<file path="src/rtl/vga_pkg.sv">
// ---------------------------------------------------------------------------
// vga_pkg
//   Shared constants and helpers for the VGA digit display:
//   - 640x480@60Hz horizontal/vertical timing limits (pixel/line counts)
//   - seven-segment rectangle geometry for the single large digit
//   - 10-entry abcdefg segment lookup and a rectangle hit-test helper
// ---------------------------------------------------------------------------
package vga_pkg;

  localparam int CNT_W = 10;
  typedef logic [CNT_W-1:0] cnt_t;

  // Horizontal timing in pixels (counter runs 0..H_MAX)
  localparam cnt_t H_VISIBLE    = 10'd640;
  localparam cnt_t H_SYNC_START = 10'd656;
  localparam cnt_t H_SYNC_END   = 10'd751;
  localparam cnt_t H_MAX        = 10'd799;

  // Vertical timing in lines (counter runs 0..V_MAX)
  localparam cnt_t V_VISIBLE    = 10'd480;
  localparam cnt_t V_SYNC_START = 10'd490;
  localparam cnt_t V_SYNC_END   = 10'd491;
  localparam cnt_t V_MAX        = 10'd524;

  // Inclusive rectangle on the screen
  typedef struct packed {
    cnt_t x0;
    cnt_t x1;
    cnt_t y0;
    cnt_t y1;
  } rect_t;

  // Segment rectangles; index 6 = a ... index 0 = g, matching the
  // abcdefg bit order of seg_lut().
  localparam rect_t [6:0] SEG_RECT = '{
    rect_t'{10'd256, 10'd383, 10'd144, 10'd159},  // a
    rect_t'{10'd368, 10'd383, 10'd144, 10'd247},  // b
    rect_t'{10'd368, 10'd383, 10'd232, 10'd335},  // c
    rect_t'{10'd256, 10'd383, 10'd320, 10'd335},  // d
    rect_t'{10'd256, 10'd271, 10'd232, 10'd335},  // e
    rect_t'{10'd256, 10'd271, 10'd144, 10'd247},  // f
    rect_t'{10'd256, 10'd383, 10'd232, 10'd247}   // g
  };

  // Decimal digit -> abcdefg (bit 6 = a, 1 = lit)
  function automatic logic [6:0] seg_lut(input logic [3:0] digit);
    logic [6:0] segs;
    case (digit)
      4'd0:    segs = 7'b1111110;
      4'd1:    segs = 7'b0110000;
      4'd2:    segs = 7'b1101101;
      4'd3:    segs = 7'b1111001;
      4'd4:    segs = 7'b0110011;
      4'd5:    segs = 7'b1011011;
      4'd6:    segs = 7'b1011111;
      4'd7:    segs = 7'b1110000;
      4'd8:    segs = 7'b1111111;
      4'd9:    segs = 7'b1111011;
      default: segs = 7'b0000000;
    endcase
    return segs;
  endfunction

  function automatic logic in_rect(input cnt_t x, input cnt_t y, input rect_t r);
    return (x >= r.x0) && (x <= r.x1) && (y >= r.y0) && (y <= r.y1);
  endfunction

endpackage

</file>
<file path="src/rtl/vga_timing_gen.sv">
// ---------------------------------------------------------------------------
// vga_timing_gen
//   Pixel-enable divider plus 800x525 horizontal/vertical counters.
//   Sync, visible and frame_end outputs are combinational decodes of the
//   current counter values; the caller registers them on pix_en.
// Parameters
//   CLK_DIV      system clocks per pixel
// Ports
//   clk_i        system clock
//   rst_i        asynchronous active-high reset
//   pix_en_o     one-clk pulse every CLK_DIV clocks
//   hcnt_o       current pixel column 0..799
//   vcnt_o       current line 0..524
//   hsync_o      active-low horizontal sync decode of hcnt
//   vsync_o      active-low vertical sync decode of vcnt
//   visible_o    hcnt/vcnt inside the 640x480 active area
//   frame_end_o  pix_en on the last pixel of the frame
// ---------------------------------------------------------------------------
module vga_timing_gen
  import vga_pkg::*;
#(
  parameter int CLK_DIV = 4
) (
  input  logic       clk_i,
  input  logic       rst_i,
  output logic       pix_en_o,
  output cnt_t       hcnt_o,
  output cnt_t       vcnt_o,
  output logic       hsync_o,
  output logic       vsync_o,
  output logic       visible_o,
  output logic       frame_end_o
);

  // A one-bit divider still works for CLK_DIV == 1: it stays at 0 and
  // pix_en is permanently high.
  localparam int DIV_W = (CLK_DIV > 1) ? $clog2(CLK_DIV) : 1;

  logic [DIV_W-1:0] div_q, div_d;
  cnt_t             hcnt_q, hcnt_d;
  cnt_t             vcnt_q, vcnt_d;
  logic             pix_en;

  assign pix_en = (div_q == DIV_W'(CLK_DIV - 1));

  always_comb begin
    div_d  = div_q + 1'b1;
    hcnt_d = hcnt_q;
    vcnt_d = vcnt_q;
    if (pix_en) begin
      div_d = '0;
      if (hcnt_q == H_MAX) begin
        hcnt_d = '0;
        vcnt_d = (vcnt_q == V_MAX) ? '0 : vcnt_q + 1'b1;
      end else begin
        hcnt_d = hcnt_q + 1'b1;
      end
    end
  end

  always_ff @(posedge clk_i or posedge rst_i) begin
    if (rst_i) begin
      div_q  <= '0;
      hcnt_q <= '0;
      vcnt_q <= '0;
    end else begin
      div_q  <= div_d;
      hcnt_q <= hcnt_d;
      vcnt_q <= vcnt_d;
    end
  end

  assign pix_en_o    = pix_en;
  assign hcnt_o      = hcnt_q;
  assign vcnt_o      = vcnt_q;
  assign hsync_o     = !((hcnt_q >= H_SYNC_START) && (hcnt_q <= H_SYNC_END));
  assign vsync_o     = !((vcnt_q >= V_SYNC_START) && (vcnt_q <= V_SYNC_END));
  assign visible_o   = (hcnt_q < H_VISIBLE) && (vcnt_q < V_VISIBLE);
  assign frame_end_o = pix_en && (hcnt_q == H_MAX) && (vcnt_q == V_MAX);

endmodule

</file>
<file path="src/rtl/vga_digit_display_core.sv">
// ---------------------------------------------------------------------------
// vga_digit_display_core
//   640x480@60Hz VGA generator drawing one large seven-segment decimal digit
//   centred on a black screen. The digit counts 0..9, stepping once every
//   DIGIT_FRAMES frames, always at a frame boundary.
// Parameters
//   CLK_DIV       system clocks per pixel (100 MHz -> 25 MHz pixel rate)
//   DIGIT_FRAMES  frames per digit step
//   FG_RGB        {R,G,B} colour of lit segments
// Build option
//   VGA_BORDER_EN  when defined, the outermost visible row/column on every
//                  side is drawn white, over the top of the digit.
// Ports
//   clk    system clock
//   reset  asynchronous active-high reset
//   hSync  horizontal sync, active low, registered
//   vSync  vertical sync, active low, registered
//   R/G/B  1-bit colour outputs, registered
// All outputs lag the pixel counters by one pixel period.
// ---------------------------------------------------------------------------
module vga_digit_display_core
  import vga_pkg::*;
#(
  parameter int         CLK_DIV      = 4,
  parameter int         DIGIT_FRAMES = 60,
  parameter logic [2:0] FG_RGB       = 3'b010
) (
  input  logic clk,
  input  logic reset,
  output logic hSync,
  output logic vSync,
  output logic R,
  output logic G,
  output logic B
);

  localparam int FRAME_W = (DIGIT_FRAMES > 1) ? $clog2(DIGIT_FRAMES) : 1;

  logic       pix_en;
  cnt_t       hcnt, vcnt;
  logic       hsync_dec, vsync_dec, visible, frame_end;

  logic [FRAME_W-1:0] frame_q, frame_d;
  logic [3:0]         digit_q, digit_d;
  logic               hsync_q, hsync_d;
  logic               vsync_q, vsync_d;
  logic [2:0]         rgb_q, rgb_d;

  logic [6:0] seg_hit;
  logic       lit;
  logic [2:0] pix_rgb;

  vga_timing_gen #(
    .CLK_DIV (CLK_DIV)
  ) u_timing (
    .clk_i       (clk),
    .rst_i       (reset),
    .pix_en_o    (pix_en),
    .hcnt_o      (hcnt),
    .vcnt_o      (vcnt),
    .hsync_o     (hsync_dec),
    .vsync_o     (vsync_dec),
    .visible_o   (visible),
    .frame_end_o (frame_end)
  );

  // One hit bit per segment rectangle, abcdefg order
  for (genvar gi = 0; gi < 7; gi++) begin : g_seg
    assign seg_hit[gi] = in_rect(hcnt, vcnt, SEG_RECT[gi]);
  end

  assign lit = |(seg_hit & seg_lut(digit_q));

`ifdef VGA_BORDER_EN
  logic border;
  assign border = (hcnt == '0) || (hcnt == H_VISIBLE - 10'd1) ||
                  (vcnt == '0) || (vcnt == V_VISIBLE - 10'd1);
  assign pix_rgb = !visible ? 3'b000 :
                   border   ? 3'b111 :
                   lit      ? FG_RGB : 3'b000;
`else
  assign pix_rgb = (visible && lit) ? FG_RGB : 3'b000;
`endif

  // Digit only steps on the last pixel of a frame, so a frame never shows
  // a mix of two digits.
  always_comb begin
    frame_d = frame_q;
    digit_d = digit_q;
    if (frame_end) begin
      if (frame_q == FRAME_W'(DIGIT_FRAMES - 1)) begin
        frame_d = '0;
        digit_d = (digit_q == 4'd9) ? 4'd0 : digit_q + 4'd1;
      end else begin
        frame_d = frame_q + 1'b1;
      end
    end
  end

  always_comb begin
    hsync_d = hsync_q;
    vsync_d = vsync_q;
    rgb_d   = rgb_q;
    if (pix_en) begin
      hsync_d = hsync_dec;
      vsync_d = vsync_dec;
      rgb_d   = pix_rgb;
    end
  end

  always_ff @(posedge clk or posedge reset) begin
    if (reset) begin
      frame_q <= '0;
      digit_q <= '0;
      hsync_q <= 1'b1;
      vsync_q <= 1'b1;
      rgb_q   <= '0;
    end else begin
      frame_q <= frame_d;
      digit_q <= digit_d;
      hsync_q <= hsync_d;
      vsync_q <= vsync_d;
      rgb_q   <= rgb_d;
    end
  end

  assign hSync = hsync_q;
  assign vSync = vsync_q;
  assign R     = rgb_q[2];
  assign G     = rgb_q[1];
  assign B     = rgb_q[0];

endmodule

</file>
<file path="config.mk">
export PLATFORM = asap7
export DESIGN_NAME = vga_digit_display_core
export DESIGN_NICKNAME = d
export VERILOG_FILES = /design/src/rtl/vga_pkg.sv /design/src/rtl/vga_timing_gen.sv /design/src/rtl/vga_digit_display_core.sv
export SDC_FILE = /design/constraint.sdc
export NUM_CORES = 1
export LEC_CHECK = 0
export BUFFER_PORTS_ARGS = -buffer_cell BUFx2_ASAP7_75t_R
export CAP_MARGIN = 20
export CORE_MARGIN = 3
export CORE_UTILIZATION = 50
export CORNER = WC
export DETAILED_ROUTE_END_ITERATION = 8
export HOLD_SLACK_MARGIN = 2.0
export PLACE_DENSITY = 0.71
export SYNTH_ARGS = -nofsm -noshare
export SYNTH_HDL_FRONTEND = slang
export SYNTH_SLANG_ARGS = --single-unit
</file>
<file path="constraint.sdc">
# times in ps, capacitances in fF
create_clock -name clk -period 550 [get_ports clk]
set_clock_uncertainty 20 [all_clocks]
set_input_delay 110 -clock clk [delete_from_list [all_inputs] [get_ports clk]]
set_output_delay 110 -clock clk [all_outputs]
set_load 1 [all_outputs]
</file>
## Yosys cells after proc, flatten, opt, wreduce, memory -nomap -nowiden

Memories as Yosys holds them, arrays and structs flattened.
Cells that the tools add are included.

| cells by class | value |
|---|---|
| add/subtract/negate cells | 5 |
| order comparisons | 16 |
| equality and inequality tests | 5 |
| mux-type cells | 6 |
| bitwise logic cells | 1 |
| reductions and logical operators | 28 |

Operators by type and width:

| kind | count |
|---|---|
| >= comparator 10 x 9 -> 1 bit (second input constant) | 4 |
| <= comparator 10 x 9 -> 1 bit (second input constant) | 4 |
| logical AND 1 bit | 23 |
| adder 10 x 1 -> 10 bit (second input constant) | 2 |
| equality test 10 bit (second input constant) | 2 |
| >= comparator 10 x 8 -> 1 bit (second input constant) | 2 |
| <= comparator 10 x 8 -> 1 bit (second input constant) | 2 |
| two-way mux 10 bit | 2 |
| >= comparator 10 bit (second input constant) | 1 |
| <= comparator 10 bit (second input constant) | 1 |
| less-than comparator 10 bit (second input constant) | 1 |
| less-than comparator 10 x 9 -> 1 bit (second input constant) | 1 |
| bitwise AND 7 bit | 1 |
| OR reduction 7 bit | 1 |
| adder 6 x 1 -> 6 bit (second input constant) | 1 |
| equality test 6 bit (second input constant) | 1 |
| two-way mux 6 bit | 1 |
| adder 4 x 1 -> 4 bit (second input constant) | 1 |
| equality test 4 bit (second input constant) | 1 |
| two-way mux 2 bit | 2 |
| two-way mux 4 bit | 1 |
| AND reduction 2 bit | 2 |
| adder 2 x 1 -> 2 bit (second input constant) | 1 |
| equality test 2 bit (second input constant) | 1 |
| logical NOT 1 bit | 2 |

| storage, ports and cells | value |
|---|---|
| register bits | 37 |
| bits in read-only memories | 112 |
| input bits | 2 |
| logic and storage cells | 70 |
| memories | 1 |

Memories:

| memory | depth | width | rd ports | clocked after memory_dff | write ports | line | source |
|---|---|---|---|---|---|---|---|
| (no name shown) | 16 | 7 | 1 | 0 | 0 | vga_pkg.sv:48 | `case (digit)` |

## Depth between registers and ports, before layout

Gate-level depths: netlist of run 1.

| logic depth | value |
|---|---|
| depth in word-level cells | 8 |
| gate-level depth with buffers | 8 |
| gate-level depth less buffers | 6 |

## Modules after synthesis

Synthesis of run 1 repeated with hierarchy kept, for this count alone.

| unflattened totals | value |
|---|---|
| cell total of the unflattened synthesis | 237 |
| area, all modules | 31.843 um2 |

Modules (own cells, without submodules):

| module | times used | cells each | area an instance (um2) |
|---|---|---|---|
| vga_timing_gen | 1 | 114 | 16.986 |
| vga_digit_display_core | 1 | 123 | 14.857 |

## Least setup slack after synthesis of run 1

No wires, ideal clock.

| timing path | value |
|---|---|
| path type | register -> register |
| start point | register u_timing.div_q[0] |
| end point | register u_timing.vcnt_q[7], in the netlist u_timing.vcnt_o[7] |
| setup time | 34.2 ps |
| data arrival time | 496.5 ps |
| data required time | 495.8 ps |
| path slack | -0.7 ps |
| cell stages (with the launch flop) | 7 |
| buffers on the path | 0 |
| path through | DFFASRHQNx1 > OR5x1 > OR3x2 > OR2x2 > OR4x1 > OR3x1 > XOR2x2 |

| on the way | value |
|---|---|
| cells in the longest elaborated chain, start to end | 2 |

RTL lines:

| element | line | source |
|---|---|---|
| from (decl) | vga_timing_gen.sv:39 | `logic [DIV_W-1:0] div_q, div_d;` |
| from (signal assigned) | vga_timing_gen.sv:67 | `div_q <= div_d;` |
| equality test 2 bit | vga_timing_gen.sv:44 | `assign pix_en = (div_q == DIV_W'(CLK_DIV - 1));` |
| AND reduction 2 bit (no line) | -- |  |
| to (signal assigned) | vga_timing_gen.sv:69 | `vcnt_q <= vcnt_d;` |
| to (decl) | vga_timing_gen.sv:41 | `cnt_t vcnt_q, vcnt_d;` |

No other way between the ends.
A chain may end at the register's enable or synchronous reset.

## Worst setup path in the final report of run 1

Ends and elaborated chain as after synthesis.

==> impl_metrics.py, run 1 <==
metrics = {
    "setup_path": {
        "crit_slowest_cell": "DFFASRHQNx1",
        "endpoint": "u_timing.vcnt_o[7]$_DFFE_PP0P_",
        "critPathTopFamily": "simple AND/OR/NAND/NOR gates",
        "startpoint_type": "flop",
        "path_cells": "OR5x1, OR3x2, OR2x2, OR4x1, OR3x1, XOR2x2",
        "worstSetupStartpoint": "u_timing.div_q[0]$_DFF_PP0_",
        "reg2regPathDepth": 6,
        "cp_max_fo": 9,
        "crit_type": "flop to flop",
        "slowest_delay_ps": 105,
        "critical_path_depth": 6,
        "reg2reg_from": "u_timing.div_q[0]$_DFF_PP0_",
        "end_kind": "flop",
        "cp_num_buf_inv": 0,
        "crit_arrival_ps": 567,
        "worstPathRequired_ps": 578,
        "rr_endpoint": "u_timing.vcnt_o[7]$_DFFE_PP0P_",
        "regToRegSetupSlack_ps": 11,
    },
    "drt": {
        "viasPerCell": 6.24,
        "via_count": 2128,
        "drt_pass1_iterations": 4,
        "drt_drc_violations_left": 0,
        "routedWlPerCell_um": 1.48,
        "wirelength_um": 506,
        "ant_nets": 0,
        "drt_iter0_drc": 102,
    },
    "grt": {
        "grt_pass1_vias": 1886,
        "grt_pass1_wl_um": 856,
        "grt_use_total_pct": 3.30,
        "grt_start_max_net_pins": 24,
        "overflow": 0,
    },
    "hold_path": {
        "min_path_type": "input port to asynchronous set/reset pin",
    },
    "die": {
        "die_h_um": 14.0,
        "die_area_um2": 195,
        "std_cell_rows": 28,
        "initial_core_util_pct": 52.9,
        "dieWidth_um": 14.0,
        "ioPinCount": 7,
        "design.core.area_um2": 60.0,
    },
    "synth": {
        "ys_seq_area_share_pct": 41.8,
        "syn-instance-count": 232,
        "synth_area_per_cell_um2": 0.137,
        "yosysUniqueCellTypes": 29,
        "synth_warnings": 1,
        "synth_area_um2": 31.7,
        "ys_ff_latch": 35,
    },
    "cts": {
        "cts_tree": "done",
        "clk_pin_slew_ps": 50,
        "h-tree-depth": 2,
        "clock_latency_ps": 78,
        "clock_path_buffers": 2,
        "cts_sinks": 35,
        "cts_resized": 0,
        "cts_root_buffer": "BUFx2",
        "cts_setup_buffers": 0,
        "numCtsBuffers": 5,
        "ctsHoldBuffers": 0,
    },
    "power_and_ir_drop": {
        "leakagePower_nw": 420,
        "pwr_density_cell_nw_per_um2": 1990,
        "ir_drop_uv": 742,
    },
    "layout": {
        "nets": 286,
        "fillers": 345,
        "antenna_cells": 0,
        "area_growth_pct": 14.3,
        "drive_above_1_share_pct": 30.5,
        "layout_commonest_cell": "BUFx2",
        "stdcell_area_um2": 36.3,
        "layout_common_cells": "36 x BUFx2, 35 x DFFASRHQNx1, 35 x TIEHIx1",
    },
    "run": {
        "cap_violations": 0,
    },
    "place": {
        "routabilityCongestion": 0.536,
        "dp_hpwl_um": 398,
        "place_area_um2": 35.4,
        "portBuffers": 4,
    },
    "sta": {
        "max_slew_margin_pct": 52.7,
        "period_needed_ps": 539,
        "hold_viol_final": 0,
        "grt_setup_unrepaired": "false",
        "period_share_pct": 98.0,
        "setup_viol": 0,
        "maxSlewViolCount": 0,
        "worstMarginPinSlew_ps": 151,
        "fmax_mhz": 1860,
        "fin_tns_setup_ps": 0,
    },
    "status": {
        "outcome": "finished clean",
    },
}
-- worst min path at each step --
stage	from	to	slack, ps
after floorplan	u_timing.div_q[0]$_DFF_PP0_	u_timing.div_q[0]$_DFF_PP0_	65
after global placement	frame_q[5]$_DFFE_PP0P_	frame_q[5]$_DFFE_PP0P_	76
after detailed placement	frame_q[5]$_DFFE_PP0P_	frame_q[5]$_DFFE_PP0P_	79
after CTS	reset	rgb_q[1]$_DFFE_PP0P_	36
after global routing	reset	u_timing.vcnt_o[2]$_DFFE_PP0P_	34
final	reset	u_timing.vcnt_o[0]$_DFFE_PP0P_	38
-- flip-flops by register name, summed over array words and instances (netlist names) --
signal	flops
rgb_q	1
u_timing.div_q	2
u_timing.vcnt_o	10
frame_q	6
vSync	1
digit_q	4
hSync	1
u_timing.hcnt_o	10
-- per-layer routing --
metal	GRT usage, %	part of all wire [%]	up-vias	wire (um)
M1	-	-	844	-
M4	1.15	8.9	10	45
M5	0.801	1.4	0	7
M3	6.12	47	106	238
M6	0	0	0	0
M7	0	0	-	0
M2	7.94	42	1168	215
-- kinds of logic (layout without fill, tap and decap cells) --
group / after synthesis / in the layout / synth area share, %
AOI/OAI and AO/OA: 44 / 44 / 14.2
other: 2 / 37 / 0.276
and+or+nand+nor: 91 / 91 / 27.1
DFF: 35 / 35 / 41.8
xor gates and xnor gates: 17 / 17 / 8.59
buffers and inverters: 43 / 61 / 8.04
-- through the flow --
| stage | power, mW | std cells | setup slack (ps) | util [%] | hold WS [ps] |
|---|---|---|---|---|---|
| after global placement | 0.0386 | 331 | 24.5 | 59.0 | 76.5 |
| after floorplan | 0.0383 | 267 | 5.36 | - | 64.9 |
| after detailed placement | 0.0386 | 331 | 19.9 | 59.0 | 78.8 |
| after CTS | 0.0732 | 339 | 8.42 | 60.2 | 36.2 |
| after global routing | 0.0754 | 341 | 2.17 | 60.4 | 33.7 |
| final | 0.0723 | 341 | 11.0 | 60.4 | 38.1 |
-- worst reg2reg max path, stage delays in order (launching register included) --
cell and delay, ps:
DFFASRHQNx1 105, OR5x1 90, OR3x2 65, OR2x2 56, OR4x1 67, OR3x1 55
XOR2x2 52
-- cell type report --
| cell class | count | area, um^2 | share of cell area [%] |
|---|---|---|---|
| tie cells | 37 | 1.62 | 4.46 |
| clock inverters | 1 | 0.0875 | 0.241 |
| clock buffers | 7 | 0.642 | 1.77 |
| inverters | 23 | 1.02 | 2.81 |
| multi-input cells | 152 | 15.8 | 43.6 |
| well taps | 56 | 1.63 | 4.50 |
| repair buffers | 30 | 2.19 | 6.03 |
| flip-flops and latches | 35 | 13.3 | 36.6 |
-- report_power, final --
part           internal (mW)  leakage (nW)  switching [mW]
logic               0.000170           339         0.00258
registers             0.0343          69.3               0
clock network         0.0153          11.3          0.0195
total                 0.0498           420          0.0221
-- Yosys cell counts --
master,n,share of area (%)
BUFx6f,1,0.46
AND2x2,10,2.8
NAND2x1,15,4.1
XOR2x2,12,6.1
OR3x1,19,5.2
AND4x1,2,0.64
AND3x1,8,2.2
OAI21x1,10,3.7
XNOR2x2,5,2.5
NOR2x1,7,1.9
BUFx2,18,4.1
NAND3x1,2,1.0
NOR3x1,1,0.51
OR4x1,7,2.3
INVx1,23,3.2
OR5x1,6,2.2
DFFASRHQNx1,35,42
AO21x1,18,5.0
OR3x2,1,0.32
AOI21x1,3,1.1
BUFx3,1,0.28
TIELOx1,1,0.14
AO32x1,2,0.74
TIEHIx1,1,0.14
OA211x2,2,0.74
OR2x2,10,2.8
AND5x1,3,1.1
AO22x1,1,0.41
OA21x2,8,2.6
Note: power is estimated with default switching activity, not from simulation.
==> inputs of run 2 (changes only) <==
- CTS_BUF_LIST: default -> BUFx4_ASAP7_75t_R BUFx8_ASAP7_75t_R
==> impl_metrics.py, run 2 (synthesized netlist as in run 1, its figures left out) <==
metrics = {
    "status": {
        "outcome": "finished clean",
    },
    "drt": {
        "viasPerCell": 6.24,
        "drt_iter0_drc": 113,
        "drt_pass1_iterations": 4,
        "drt_drc_violations_left": 0,
        "ant_nets": 0,
        "via_count": 2116,
        "wirelength_um": 504,
        "m3_length_um": 240,
        "wl_m4_um": 37,
        "wl_m2_um": 218,
        "routedWlPerCell_um": 1.49,
    },
    "layout": {
        "stdcell_count": 339,
        "area_growth_pct": 14.0,
        "stdcell_area_um2": 36.2,
        "nets": 284,
        "layout_common_cells": "35 x DFFASRHQNx1, 35 x TIEHIx1, 28 x BUFx2",
        "fin_util_pct": 60.3,
        "drive_above_1_share_pct": 30.0,
        "antenna_cells": 0,
    },
    "setup_path": {
        "crit_type": "flop to flop",
        "startpoint_type": "flop",
        "end_kind": "flop",
        "crit_arrival_ps": 566,
        "worstPathRequired_ps": 580,
        "cp_max_fo": 9,
    },
    "place": {
        "dp_hpwl_um": 398,
        "portBuffers": 4,
        "routabilityCongestion": 0.536,
        "placed_cells": 331,
        "place_area_um2": 35.4,
    },
    "sta": {
        "max_slew_margin_pct": 53.0,
        "fmax_mhz": 1870,
        "grt_setup_unrepaired": "false",
        "period_share_pct": 97.4,
        "fin_tns_setup_ps": 0,
        "period_needed_ps": 536,
        "worstMarginPinSlew_ps": 150,
        "maxSlewViolCount": 0,
        "setup_viol": 0,
        "hold_viol_final": 0,
    },
    "power_and_ir_drop": {
        "p_int_uw": 51.1,
        "p_sw_share_pct": 30.0,
        "p_seq_share_pct": 47.0,
        "p_switching_uw": 22.0,
        "combPwrFrac_pct": 4.2,
        "pwr-share-clk_pct": 48.9,
        "leakagePower_nw": 417,
        "ir_drop_uv": 664,
        "p_total_uw": 73.5,
        "pwr_density_cell_nw_per_um2": 2030,
    },
    "cts": {
        "cts_setup_buffers": 0,
        "cts_sinks": 35,
        "clock_path_buffers": 2,
        "ctsHoldBuffers": 0,
        "h-tree-depth": 2,
        "cts_tree": "done",
        "clock_latency_ps": 79,
        "clk_pin_slew_ps": 32,
        "numCtsBuffers": 5,
        "cts_root_buffer": "BUFx4",
        "cts_resized": 0,
    },
    "die": {
        "std_cell_rows": 28,
        "ioPinCount": 7,
        "die_h_um": 14.0,
        "initial_core_util_pct": 52.9,
        "die_area_um2": 195,
        "dieWidth_um": 14.0,
        "design.core.area_um2": 60.0,
    },
    "grt": {
        "grt_pass1_wl_um": 852,
        "grt_use_total_pct": 3.29,
        "grt_pass1_vias": 1885,
        "overflow": 0,
        "grt_start_max_net_pins": 24,
    },
    "run": {
        "cap_violations": 0,
    },
    "hold_path": {
        "min_path_type": "input port to asynchronous set/reset pin",
    },
}
==> run 2: cell types whose count changed in the layout (fill, tap and decap cells not counted), sizes merged <==
cell / previous run / this run
INV: 24 / 25
BUF: 37 / 34
==> run 2: routing by layer <==
layer / part of all wire, % / GRT usage (%) / vias up
M2: 43 / 7.90 / 1169
M6: 0 / 0 / 0
M3: 48 / 6.06 / 97
M5: 1.6 / 0.863 / 0
M7: 0 / 0 / -
M4: 7.3 / 1.15 / 10
M1: - / - / 840
==> run 2: cell type report <==
type	instances	area [um^2]
Clock inverter	2	0.146
Clock buffer	6	0.612
Timing Repair Buffer	28	2.04
Multi-Input combinational cell	152	15.8
Tie cell	37	1.62
Inverter	23	1.02
Fill cell	343	23.9
Sequential cell	35	13.3
Tap cell	56	1.63
==> run 2: per-stage QoR <==
step                      hold slack, ps  worst slack (ps)
final                               41.6              14.1
after global routing                39.8              2.14
after CTS                           40.9              13.9
after detailed placement            78.8              19.9
after global placement              76.5              24.5
after floorplan                     64.9              5.36
==> run 2: final timing paths <==
| kind | from | to | slack [ps] | cells after the start |
|---|---|---|---|---|
| max | u_timing.div_q[1]$_DFF_PP0_ | u_timing.vcnt_o[7]$_DFFE_PP0P_ | 14 | 6 |
| min | reset | u_timing.vcnt_o[0]$_DFFE_PP0P_ | 42 | 2 |
| min reg2reg | frame_q[5]$_DFFE_PP0P_ | frame_q[5]$_DFFE_PP0P_ | 80 | 1 |
| max in group asynchronous | reset | u_timing.vcnt_o[8]$_DFFE_PP0P_ | 338 | 3 |
| max reg2reg | u_timing.div_q[1]$_DFF_PP0_ | u_timing.vcnt_o[7]$_DFFE_PP0P_ | 14 | 6 |
| min in group clk | frame_q[5]$_DFFE_PP0P_ | frame_q[5]$_DFFE_PP0P_ | 80 | 1 |
==> run 2: worst max-delay path: stages, from the launching register on <==
cell and delay [ps]:
DFFASRHQNx1 111, OR5x1 82, OR3x2 65, OR2x2 56, OR4x1 67, OR3x1 55
XOR2x2 52
==> run 2: power groups by stage <==
stage | logic [mW] | registers [mW] | clock network [mW]
floorplan | 0.00278 | 0.0356 | 0
detailed placement | 0.00302 | 0.0356 | 0
finish | 0.00308 | 0.0345 | 0.0359
CTS | 0.00302 | 0.0345 | 0.0371
global placement | 0.00302 | 0.0356 | 0
global route | 0.00341 | 0.0345 | 0.0388
==> inputs of run 3 (changes only) <==
- SYNTH_HIERARCHICAL: default -> 1
- SYNTH_MINIMUM_KEEP_SIZE: default -> 0
==> impl_metrics.py, run 3 <==
metrics = {
    "status": {
        "outcome": "complete, but fails checks",
        "violations": "setup timing",
    },
    "power_and_ir_drop": {
        "pwr-share-clk_pct": 49.6,
        "p_total_uw": 74.9,
        "pwr_density_cell_nw_per_um2": 1930,
        "p_sw_share_pct": 28.7,
        "p_int_uw": 52.9,
        "combPwrFrac_pct": 4.3,
        "p_switching_uw": 21.5,
        "ir_drop_uv": 793,
        "leakagePower_nw": 476,
        "p_seq_share_pct": 46.2,
    },
    "sta": {
        "setup_viol": 6,
        "maxSlewViolCount": 0,
        "worstMarginPinSlew_ps": 234,
        "hold_viol_final": 0,
        "fin_tns_setup_ps": -156,
        "grt_setup_unrepaired": "true",
        "max_slew_margin_pct": 27.0,
        "period_share_pct": 108,
        "period_needed_ps": 592,
        "fin_ws_ps": -42.1,
        "holdWs_ps": 53.5,
        "fmax_mhz": 1690,
    },
    "setup_path": {
        "cp_num_buf_inv": 1,
        "crit_top_cell": "OR3x1",
        "slowest_delay_ps": 97,
        "crit_slowest_cell": "DFFASRHQNx1",
        "crit_arrival_ps": 622,
        "startpoint_type": "flop",
        "critPathTopFamily": "simple AND/OR/NAND/NOR gates",
        "cp_max_fo": 3,
        "path_cells": "OR5x2, OR3x1, NOR2x2, AND2x4, INVx2, OR3x1, OR5x1, OR2x2, OAI21x1, AO22x2",
        "crit_type": "flop to flop",
        "worstPathRequired_ps": 580,
        "end_kind": "flop",
    },
    "grt": {
        "grt_start_max_net_pins": 19,
        "grt_pass1_wl_um": 926,
        "grt_use_total_pct": 3.52,
        "grt_pass1_vias": 2099,
        "overflow": 0,
    },
    "layout": {
        "area_growth_pct": 21.9,
        "layout_commonest_cell": "BUFx2",
        "fillers": 333,
        "antenna_cells": 0,
        "layout_common_cells": "48 x BUFx2, 38 x INVx1, 35 x DFFASRHQNx1, 35 x TIEHIx1, 15 x OR3x1",
        "stdcell_area_um2": 38.8,
        "stdcell_count": 373,
        "multi_input_area_um2": 16.2,
        "drive_above_1_share_pct": 36.3,
        "nets": 318,
        "seq_area_um2": 13.3,
        "fin_util_pct": 64.6,
    },
    "drt": {
        "viasPerCell": 6.14,
        "routedWlPerCell_um": 1.51,
        "ant_nets": 0,
        "via_count": 2290,
        "drt_drc_violations_left": 0,
        "drt_pass1_iterations": 4,
        "wirelength_um": 563,
        "drt_iter0_drc": 73,
    },
    "die": {
        "std_cell_rows": 28,
        "ioPinCount": 7,
        "die_h_um": 14.0,
        "dieWidth_um": 14.0,
        "initial_core_util_pct": 53.0,
        "die_area_um2": 195,
        "design.core.area_um2": 60.0,
    },
    "synth": {
        "synth_area_per_cell_um2": 0.135,
        "synth_area_um2": 31.8,
        "synth_warnings": 33,
        "syn-instance-count": 236,
    },
    "cts": {
        "cts_sinks": 35,
        "numCtsBuffers": 5,
        "cts_root_buffer": "BUFx4",
        "cts_tree": "done",
        "ctsHoldBuffers": 0,
        "clock_latency_ps": 78,
        "clk_pin_slew_ps": 31,
        "clock_path_buffers": 2,
        "h-tree-depth": 2,
    },
    "place": {
        "place_area_um2": 37.3,
        "routabilityCongestion": 0.550,
        "portBuffers": 4,
        "dp_hpwl_um": 445,
        "pre_cts_ws_ps": -46.0,
        "placed_cells": 358,
    },
    "run": {
        "cap_violations": 0,
    },
    "hold_path": {
        "min_path_type": "input port to asynchronous set/reset pin",
    },
}
[run 3: worst paths after layout]
path	start	endpoint	slack [ps]	cells past startpoint
hold / removal	reset	frame_q[1]$_DFFE_PP0P_	54	2
setup reg to reg	u_timing/hcnt_o[0]$_DFFE_PP0P_	digit_q[3]$_DFFE_PP0P_	-42	10
max in group asynchronous	reset	u_timing/div_q[0]$_DFF_PP0_	313	3
min in group clk	hSync$_DFFE_PP1P_	hSync$_DFFE_PP1P_	82	2
setup / recovery	u_timing/hcnt_o[0]$_DFFE_PP0P_	digit_q[3]$_DFFE_PP0P_	-42	10
hold reg to reg	hSync$_DFFE_PP1P_	hSync$_DFFE_PP1P_	82	2
[run 3: what timing repair did]
action | in CTS | in global routing
gates resized for setup | 0 | 2
endpoints found under the setup margin | 7 | 7
setup buffers | 1 | 6
pin swaps | 5 | 3
hold endpoints to repair | 0 | 0
[run 3: cell type report]
cell class / count / area share (%)
Clock buffer: 7 / 1.84
Tap cell: 56 / 4.21
Sequential cell: 35 / 34.2
Timing Repair Buffer: 48 / 9.03
Multi-Input combinational cell: 149 / 41.8
Inverter: 40 / 4.59
Tie cell: 37 / 4.17
Clock inverter: 1 / 0.150
[run 3: worst register-to-register path: cells and delay by family (launching register included)]
family	cells	stage delay, ps
compound gates	2	56
buf+inv	1	11
flops	1	97
simple gates	7	381
[run 3: routing by layer]
layer / wire length, um / part of all wire [%] / track usage, %
M2: 228 / 40 / 8.25
M3: 279 / 50 / 6.95
M4: 44 / 7.8 / 0.768
M5: 11 / 2.0 / 0.986
M6: 0 / 0 / 0
M7: 0 / 0 / 0
[run 3: power by group through the flow]
stage	clock [mW]	combinational (mW)	sequential, mW
after global placement	0	0.00310	0.0356
final	0.0371	0.00319	0.0346
after floorplan	0	0.00280	0.0356
after detailed placement	0	0.00312	0.0356
after global routing	0.0390	0.00355	0.0345
after CTS	0.0374	0.00313	0.0346
